`src/rtl/cab_pkg.sv`:
```
`default_nettype none
// ============================================================================
//  Module   : cab_pkg
//  Brief    : Shared CAB definitions: FSM state encodings and request-word
//             field positions used by both cab_master and cab_slave.
//  Revision : 1.0 - initial release
// ============================================================================
package cab_pkg;

    // One-hot master states
    typedef enum logic [4:0] {
        IDLE  = 5'b00001,
        WR_LO = 5'b00010,
        WR_HI = 5'b00100,
        RD_LO = 5'b01000,
        RD_HI = 5'b10000
    } cab_state_e;

    // Address/command word field positions
    localparam int CAB_ADDR_MSB = 15;
    localparam int CAB_ADDR_LSB = 2;
    localparam int CAB_CTRL_BIT = 1;
    localparam int CAB_WR_BIT   = 0;

    // Build the first word of a command: {addr, ctrl, wr}
    function automatic logic [15:0] cab_cmd_word(input logic [13:0] addr,
                                                 input logic        ctrl,
                                                 input logic        wr);
        logic [15:0] w;
        w = '0;
        w[CAB_ADDR_MSB:CAB_ADDR_LSB] = addr;
        w[CAB_CTRL_BIT]              = ctrl;
        w[CAB_WR_BIT]                = wr;
        return w;
    endfunction

endpackage
`default_nettype wire

```
`src/rtl/cab_master.sv`:
```
`default_nettype none
// ============================================================================
//  Module   : cab_master
//  Brief    : Host-to-CAB bridge. Serialises one 32-bit register access into
//             16-bit CAB request words; writes are posted, reads wait for two
//             ack words from the slave with a bounded timeout.
//  Revision : 1.0 - initial release
// ============================================================================
module cab_master
    import cab_pkg::*;
#(
    parameter int TO_W = 8
) (
    input  logic        clk,
    input  logic        rst_n,
    input  logic        host_req,
    input  logic        host_wr,
    input  logic [13:0] host_addr,
    input  logic        host_ctrl,
    input  logic [31:0] host_wdata,
    output logic        host_rdy,
    output logic        host_ack,
    output logic        host_err,
    output logic [31:0] host_rdata,
    output logic        cab_xx_req_vld,
    output logic [15:0] cab_xx_req_data,
    input  logic        xx_cab_ack_vld,
    input  logic [15:0] xx_cab_ack_data,
    input  logic        xx_cab_rdy
);

    // Last RD_LO count value before the timeout fires; the limit is
    // therefore 2^TO_W-1 cycles spent in RD_LO.
    localparam logic [TO_W-1:0] TO_LAST = TO_W'((2 ** TO_W) - 2);

    cab_state_e        state_q,   state_d;
    logic              req_vld_q, req_vld_d;
    logic [15:0]       req_data_q, req_data_d;
    logic              ack_q,     ack_d;
    logic              err_q,     err_d;
    logic [31:0]       rdata_q,   rdata_d;
    logic [15:0]       rd_lo_q,   rd_lo_d;
    logic [31:0]       wdata_q,   wdata_d;
    logic [TO_W-1:0]   to_cnt_q,  to_cnt_d;

    assign host_rdy        = (state_q == IDLE) && xx_cab_rdy;
    assign host_ack        = ack_q;
    assign host_err        = err_q;
    assign host_rdata      = rdata_q;
    assign cab_xx_req_vld  = req_vld_q;
    assign cab_xx_req_data = req_data_q;

    // Next-state and next-output computation; bus data defaults to zero so
    // it is only non-zero alongside a valid word.
    always_comb begin
        state_d    = state_q;
        req_vld_d  = 1'b0;
        req_data_d = 16'h0000;
        ack_d      = 1'b0;
        err_d      = 1'b0;
        rdata_d    = rdata_q;
        rd_lo_d    = rd_lo_q;
        wdata_d    = wdata_q;
        to_cnt_d   = '0;
        case (state_q)
            IDLE: begin
                // Stray ack words are ignored here
                if (host_req && host_rdy) begin
                    req_vld_d  = 1'b1;
                    req_data_d = cab_cmd_word(host_addr, host_ctrl, host_wr);
                    wdata_d    = host_wdata;
                    state_d    = host_wr ? WR_LO : RD_LO;
                end
            end
            WR_LO: begin
                req_vld_d  = 1'b1;
                req_data_d = wdata_q[15:0];
                state_d    = WR_HI;
            end
            WR_HI: begin
                // Posted write: complete with the last data word
                req_vld_d  = 1'b1;
                req_data_d = wdata_q[31:16];
                ack_d      = 1'b1;
                state_d    = IDLE;
            end
            RD_LO: begin
                if (xx_cab_ack_vld) begin
                    rd_lo_d = xx_cab_ack_data;
                    state_d = RD_HI;
                end else if (to_cnt_q == TO_LAST) begin
                    ack_d   = 1'b1;
                    err_d   = 1'b1;
                    rdata_d = 32'h0;
                    state_d = IDLE;
                end else begin
                    to_cnt_d = to_cnt_q + 1'b1;
                end
            end
            RD_HI: begin
                // Upper half must follow immediately, otherwise protocol error
                ack_d = 1'b1;
                if (xx_cab_ack_vld) begin
                    rdata_d = {xx_cab_ack_data, rd_lo_q};
                end else begin
                    err_d   = 1'b1;
                    rdata_d = 32'h0;
                end
                state_d = IDLE;
            end
            default: state_d = IDLE;
        endcase
    end

    // State and registered outputs; reset aborts any access without a pulse
    always_ff @(posedge clk or negedge rst_n) begin
        if (!rst_n) begin
            state_q    <= IDLE;
            req_vld_q  <= 1'b0;
            req_data_q <= 16'h0000;
            ack_q      <= 1'b0;
            err_q      <= 1'b0;
            rdata_q    <= 32'h0;
            rd_lo_q    <= 16'h0000;
            wdata_q    <= 32'h0;
            to_cnt_q   <= '0;
        end else begin
            state_q    <= state_d;
            req_vld_q  <= req_vld_d;
            req_data_q <= req_data_d;
            ack_q      <= ack_d;
            err_q      <= err_d;
            rdata_q    <= rdata_d;
            rd_lo_q    <= rd_lo_d;
            wdata_q    <= wdata_d;
            to_cnt_q   <= to_cnt_d;
        end
    end

endmodule
`default_nettype wire

```
`config.mk`:
```
export PLATFORM = ihp-sg13g2
export DESIGN_NAME = cab_master
export DESIGN_NICKNAME = d
export VERILOG_FILES = /design/src/rtl/cab_pkg.sv /design/src/rtl/cab_master.sv
export SDC_FILE = /design/constraint.sdc
export NUM_CORES = 1
export LEC_CHECK = 0
export BUFFER_PORTS_ARGS = -buffer_cell sg13g2_buf_2
export CAP_MARGIN = 20
export CELL_PAD_IN_SITES_DETAIL_PLACEMENT = 2
export CELL_PAD_IN_SITES_GLOBAL_PLACEMENT = 2
export CORE_MARGIN = 30
export CORE_UTILIZATION = 40
export CTS_CLUSTER_DIAMETER = 120
export DETAILED_ROUTE_END_ITERATION = 8
export GPL_ROUTABILITY_DRIVEN = 0
export PLACE_DENSITY_LB_ADDON = 0.1
export SYNTH_ARGS = -nofsm -noshare
export SYNTH_HDL_FRONTEND = slang
export SYNTH_SLANG_ARGS = --single-unit
```
`constraint.sdc`:
```
create_clock -name clk -period 2.45 [get_ports clk]
set_input_delay 0.245 -clock clk [delete_from_list [all_inputs] [get_ports clk]]
set_output_delay 0.245 -clock clk [all_outputs]
set_load 0.05 [all_outputs]
```
==> results.json, run 1 <==
{
  "hold_class": "in2reg",
  "slew_headroom_pct": 81.9,
  "drc": 0,
  "cts_setup_buffers": 0,
  "regArea_sq_um": 5490,
  "drive_gt1_share_pct": 26.8,
  "fin_crit_sh_pct": 64.2,
  "grt_overflow": 0,
  "p_sw_uw": 1610,
  "min-delay-start": "xx_cab_ack_vld",
  "yosysWarnings": 1,
  "htree_levels": 4,
  "clkSinkCount": 112,
  "cts.path.max_buffers": 2,
  "numCtsBuffers": 17,
  "cp-end-kind": "flop",
  "area_growth_pct": 22.3,
  "nets": 615,
  "die_area_sq_um": 42100,
  "fillCellCount": 1261,
  "peakVddDrop_mv": 8.44,
  "core_area_sq_um": 20800,
  "wl_per_cell_microns": 33.7,
  "clockRootBuffer": "buf_8",
  "p_seq_share_pct": 56.1,
  "fp.dieW_microns": 205,
  "ys_types": 30,
  "ys_ff_latch": 112,
  "critPathMaxFanout": 8,
  "grt_pass1_vias": 3806,
  "setup_viol": 0,
  "die_h_microns": 205,
  "drtIter0Drc": 141,
  "cp.arrival_ps": 1750,
  "tap_cells": 0,
  "clock_power_share_pct": 22.3,
  "ys_seq_area_share_pct": 65.1,
  "syn_avg_cell_area_sq_um": 21.8,
  "drt.antenna.violating_nets": 0,
  "syn_area_sq_um": 8430,
  "synthesis.nets": 455,
  "crit_type": "reg2reg",
  "portBuffers": 120,
  "tns_ps": 0,
  "max_freq_mhz": 636,
  "violations": "fanout limit",
  "multi_input_area_sq_um": 2550,
  "period_minus_slack_ps": 1570,
  "dr.pass1.iters": 4,
  "holdWs_ps": 110,
  "p_leak_uw": 0.710,
  "wl_microns": 18300,
  "vias": 3266,
  "grt.total_usage_pct": 6.01,
  "hold_viol": 0,
  "hold_buffers": 0,
  "start_util_pct": 40.6,
  "fin_skew_ps": 2.42,
  "cts_tree": "done",
  "tightest_slew_ps": 453,
  "comb_power_share_pct": 21.6,
  "syn_inst": 386,
  "slew_violations": 0,
  "clk_pin_slew_worst_paths_ps": 30,
  "cts_resized": 0,
  "setup.worst_path.start": "state_q[4]",
  "drv_fanout": 1,
  "internal-power_uw": 4970,
  "clk_latency_ps": 290,
  "io_pins": 121,
  "grt_pass1_wl_microns": 28100,
  "rows": 38,
  "diodes": 0,
  "sw_frac_of_total_pct": 24.4,
  "viasPerCell": 6.00,
  "r2r-start": "state_q[4]",
  "grt_max_degree": 17,
  "outcome": "complete, but fails checks",
  "mostFrequentLayoutCell": "buf_2",
  "rsz0062_at_grt": "no",
  "layout_common_cells": "buf_2, dfrbpq_1, nand2_1",
  "power_density_nw_per_um2": 639,
  "cp-start-kind": "flop",
  "max_cap_viol_count": 0,
  "antenna_found_initial": 0,
  "cp.required_ps": 2630,
  "hpwlAfterDp_microns": 15000
}
-- routing by layer --
layer / GRT usage, % / routed length (microns) / vias up
Metal5: 0 / 0 / -
Metal4: 0 / 107 / 0
Metal3: 9.79 / 8470 / 15
Metal2: 14.8 / 9750 / 1526
Metal1: - / - / 1725
-- worst paths after layout --
check / to / slack [ps] / cells after the start
worst min register to register: host_rdata[4] / 280 / 2
max in group asynchronous: cab_xx_req_data[11] / 1540 / 4
worst max-delay path: wdata_q[10] / 880 / 7
worst max register to register: wdata_q[10] / 880 / 7
min in group asynchronous: cab_xx_req_data[5] / 210 / 1
worst min-delay path: host_err / 110 / 2
-- flip-flops by register name (all words and copies together) (netlist names) --
register / cells
wdata_q: 32
host_err: 1
cab_xx_req_data: 16
cab_xx_req_vld: 1
host_rdata: 32
host_ack: 1
to_cnt_q: 8
rd_lo_q: 16
state_q: 5
-- critical path, stage by stage, from the launching register on --
cell	delay, ps
dfrbpq_1	230
nor3_2	170
and2_1	160
nand3_1	250
buf_1	190
buf_4	130
buf_1	160
mux2_1	170
-- power groups by stage --
stage	logic [uW]	registers, uW	clock network (uW)
after global routing	1550	3760	1550
after floorplan	518	4140	0
after detailed placement	1460	3720	0
final	1430	3690	1470
after global placement	1440	3710	0
after CTS	1460	3710	1490
-- stage by stage --
step	cell area [sq um]	setup slack [ps]	utilization, %	cells	total power (uW)
finish	10300	878	49.7	544	6580
global route	10300	685	49.7	544	6860
CTS	10300	847	49.7	544	6660
detailed placement	9560	884	46.1	527	5180
global placement	9560	937	46.1	527	5140
floorplan	8430	1370	-	386	4660
-- cells in the mapped netlist --
cell | n | area (sq um)
mux2_1 | 49 | 889
dfrbpq_1 | 112 | 5490
buf_8 | 5 | 118
and3_2 | 1 | 12.7
and2_1 | 3 | 27.2
nor3_2 | 2 | 32.7
buf_4 | 5 | 72.6
or4_1 | 1 | 14.5
nand2_1 | 69 | 501
buf_2 | 2 | 18.1
nor2b_1 | 1 | 9.07
xor2_1 | 5 | 72.6
o21ai_1 | 50 | 454
a22oi_1 | 17 | 184
nor2_1 | 10 | 72.6
nor4_2 | 2 | 43.5
and2_2 | 1 | 10.9
a21oi_1 | 3 | 27.2
buf_1 | 12 | 87.1
nor4_1 | 2 | 21.8
inv_1 | 18 | 98.0
nand3_1 | 4 | 36.3
xnor2_1 | 1 | 14.5
and4_1 | 1 | 14.5
nand3b_1 | 3 | 38.1
and3_1 | 1 | 12.7
nand4_1 | 2 | 21.8
or3_1 | 1 | 12.7
nor3_1 | 1 | 9.07
nand2b_1 | 2 | 18.1
-- cell type report --
class / instances / share of cell area, %
timing repair buffer: 165 / 13.8
sequential: 112 / 53.2
inverter: 18 / 0.950
multi-input combinational: 232 / 24.7
clock buffer: 17 / 7.27
-- cell families after synthesis --
group,after synthesis,synth area share [%]
multiplexers,49,10.5
AND/OR/NAND/NOR,107,10.8
buffers and inverters,42,4.67
flip-flops,112,65.1
XOR/XNOR,6,1.03
AO/OA/AOI/OAI,70,7.89
Power figures use the tool's default switching activity.
==> run 2, diff against run 1 <==
--- a/config.mk
+++ b/config.mk
@@ -10,7 +10,7 @@
 export CELL_PAD_IN_SITES_DETAIL_PLACEMENT = 2
 export CELL_PAD_IN_SITES_GLOBAL_PLACEMENT = 2
 export CORE_MARGIN = 30
-export CORE_UTILIZATION = 40
+export CORE_UTILIZATION = 33
 export CTS_CLUSTER_DIAMETER = 120
 export DETAILED_ROUTE_END_ITERATION = 8
 export GPL_ROUTABILITY_DRIVEN = 0
==> constraint.sdc (replaced) <==
create_clock -name clk -period 1.4 [get_ports clk]
set_input_delay 0.14 -clock clk [delete_from_list [all_inputs] [get_ports clk]]
set_output_delay 0.14 -clock clk [all_outputs]
set_load 0.05 [all_outputs]
==> run 2 against run 1 <==
  * Worst setup slack worse by 770 ps
  * Register-to-register slack worse by 770 ps
  * Global-route usage down 0.62 points
  * Clock power grew 76%
  * Routed wire length grew 4.5%
  * Cell count grew 3.5%
  * The flow still finishes with violations (fanout limit)
  * Clock skew about the same
  * Maximum frequency rose by 22%
  * Die area increased by 15%
==> results.json, run 2 (synthesized netlist as in run 1, its figures left out) <==
{
  "viasPerCell": 5.85,
  "start_util_pct": 33.3,
  "setup_viol": 0,
  "dr.pass1.iters": 4,
  "drc": 0,
  "rows": 42,
  "cp-start-kind": "flop",
  "period_minus_slack_ps": 1290,
  "drt.antenna.violating_nets": 0,
  "clkSinkCount": 112,
  "pre_cts_ws_ps": 124,
  "violations": "fanout limit",
  "clk_pin_slew_worst_paths_ps": 30,
  "hold_class": "in2reg",
  "cts.path.max_buffers": 2,
  "die_area_sq_um": 48300,
  "hpwlAfterDp_microns": 15400,
  "io_pins": 121,
  "drtIter0Drc": 82,
  "rsz0062_at_grt": "yes",
  "diodes": 0,
  "grt_pass1_wl_microns": 28500,
  "fp.dieW_microns": 220,
  "place_area_sq_um": 9710,
  "slew_headroom_pct": 89.7,
  "regArea_sq_um": 5490,
  "wl_metal4_microns": 5,
  "fin_crit_sh_pct": 92.0,
  "metal2_length_microns": 10300,
  "grt_max_degree": 17,
  "outcome": "complete, but fails checks",
  "tightest_slew_ps": 258,
  "multi_input_area_sq_um": 2560,
  "cp.arrival_ps": 1460,
  "layout_common_cells": "buf_2, dfrbpq_1, nand2_1",
  "p_leak_uw": 0.981,
  "crit_type": "reg2reg",
  "tap_cells": 0,
  "fin_ws_ps": 112,
  "wl_per_cell_microns": 34.0,
  "numCtsBuffers": 17,
  "max_freq_mhz": 777,
  "peakVddDrop_mv": 6.00,
  "die_h_microns": 220,
  "drv_fanout": 1,
  "power_density_nw_per_um2": 1090,
  "slew_violations": 0,
  "fin_area_sq_um": 10600,
  "finish.utilization_pct": 42.0,
  "max_cap_viol_count": 0,
  "area_growth_pct": 26.0,
  "cp-end-kind": "flop",
  "mostFrequentLayoutCell": "buf_2",
  "grt_pass1_vias": 3869,
  "wl_microns": 19100,
  "grt_overflow": 0,
  "critPathMaxFanout": 8,
  "grt.total_usage_pct": 5.39,
  "core_area_sq_um": 25300,
  "cts_tree": "done",
  "tns_ps": 0,
  "vias": 3294,
  "clk_latency_ps": 300,
  "cp.required_ps": 1580,
  "fillCellCount": 1591,
  "fin_skew_ps": 2.09,
  "htree_levels": 4,
  "clockRootBuffer": "buf_8",
  "nets": 634,
  "antenna_found_initial": 0,
  "dr_wl_metal3_microns": 8810,
  "drive_gt1_share_pct": 28.4,
  "hold_viol": 0,
  "portBuffers": 120
}
## run 2: final cells by class
cell class	count	share of cell area, %
Multi-Input combinational cell	232	24.1
Clock buffer	17	7.05
Inverter	18	0.922
Timing Repair Buffer	184	16.3
Sequential cell	112	51.6
## run 2: through the flow
| step | total power [uW] | instances | hold slack [ps] |
|---|---|---|---|
| floorplan | 8160 | 386 | 193 |
| global placement | 9030 | 537 | 268 |
| detailed placement | 9100 | 537 | 277 |
| CTS | 11800 | 563 | 3.32 |
| global route | 12100 | 563 | 2.41 |
| finish | 11600 | 563 | 19.4 |
## run 2: power by group
part,total [uW],switching (uW),internal [uW]
sequential,6450,410,6040
clock,2590,883,1710
combinational,2550,1560,989
total,11600,2850,8740
## run 2: what timing repair did
| action | CTS | global route |
|---|---|---|
| hold buffers | 9 | 0 |
| setup endpoints to repair | 0 | 8 |
| hold endpoints to repair | 9 | 0 |
| setup buffers | 0 | 0 |
| gates resized for setup | 0 | 4 |
## run 2: final timing paths
| path | depth (start not counted) | from | slack, ps | to |
|---|---|---|---|---|
| max | 6 | state_q[3] | 110 | host_rdata[24] |
| min | 3 | host_addr[12] | 20 | cab_xx_req_data[14] |
| max reg2reg | 6 | state_q[3] | 110 | host_rdata[24] |
| min reg2reg | 2 | rd_lo_q[4] | 280 | host_rdata[4] |
| max in group asynchronous | 3 | rst_n | 820 | wdata_q[18] |
| min in group asynchronous | 2 | rst_n | 200 | rd_lo_q[13] |
## run 2: metal layers
| layer | up-vias | part of all wire [%] | global-route usage, % |
|---|---|---|---|
| Metal1 | 1763 | - | - |
| Metal2 | 1529 | 54 | 13.1 |
| Metal3 | 2 | 46 | 8.85 |
| Metal4 | 0 | 0.026 | 0 |
| Metal5 | - | 0 | 0 |
## run 2: critical path, stage by stage (launching register included)
cell,delay [ps]
dfrbpq_1,250
nand3b_1,180
or4_1,220
nor3_2,180
buf_8,140
buf_4,110
o21ai_1,80
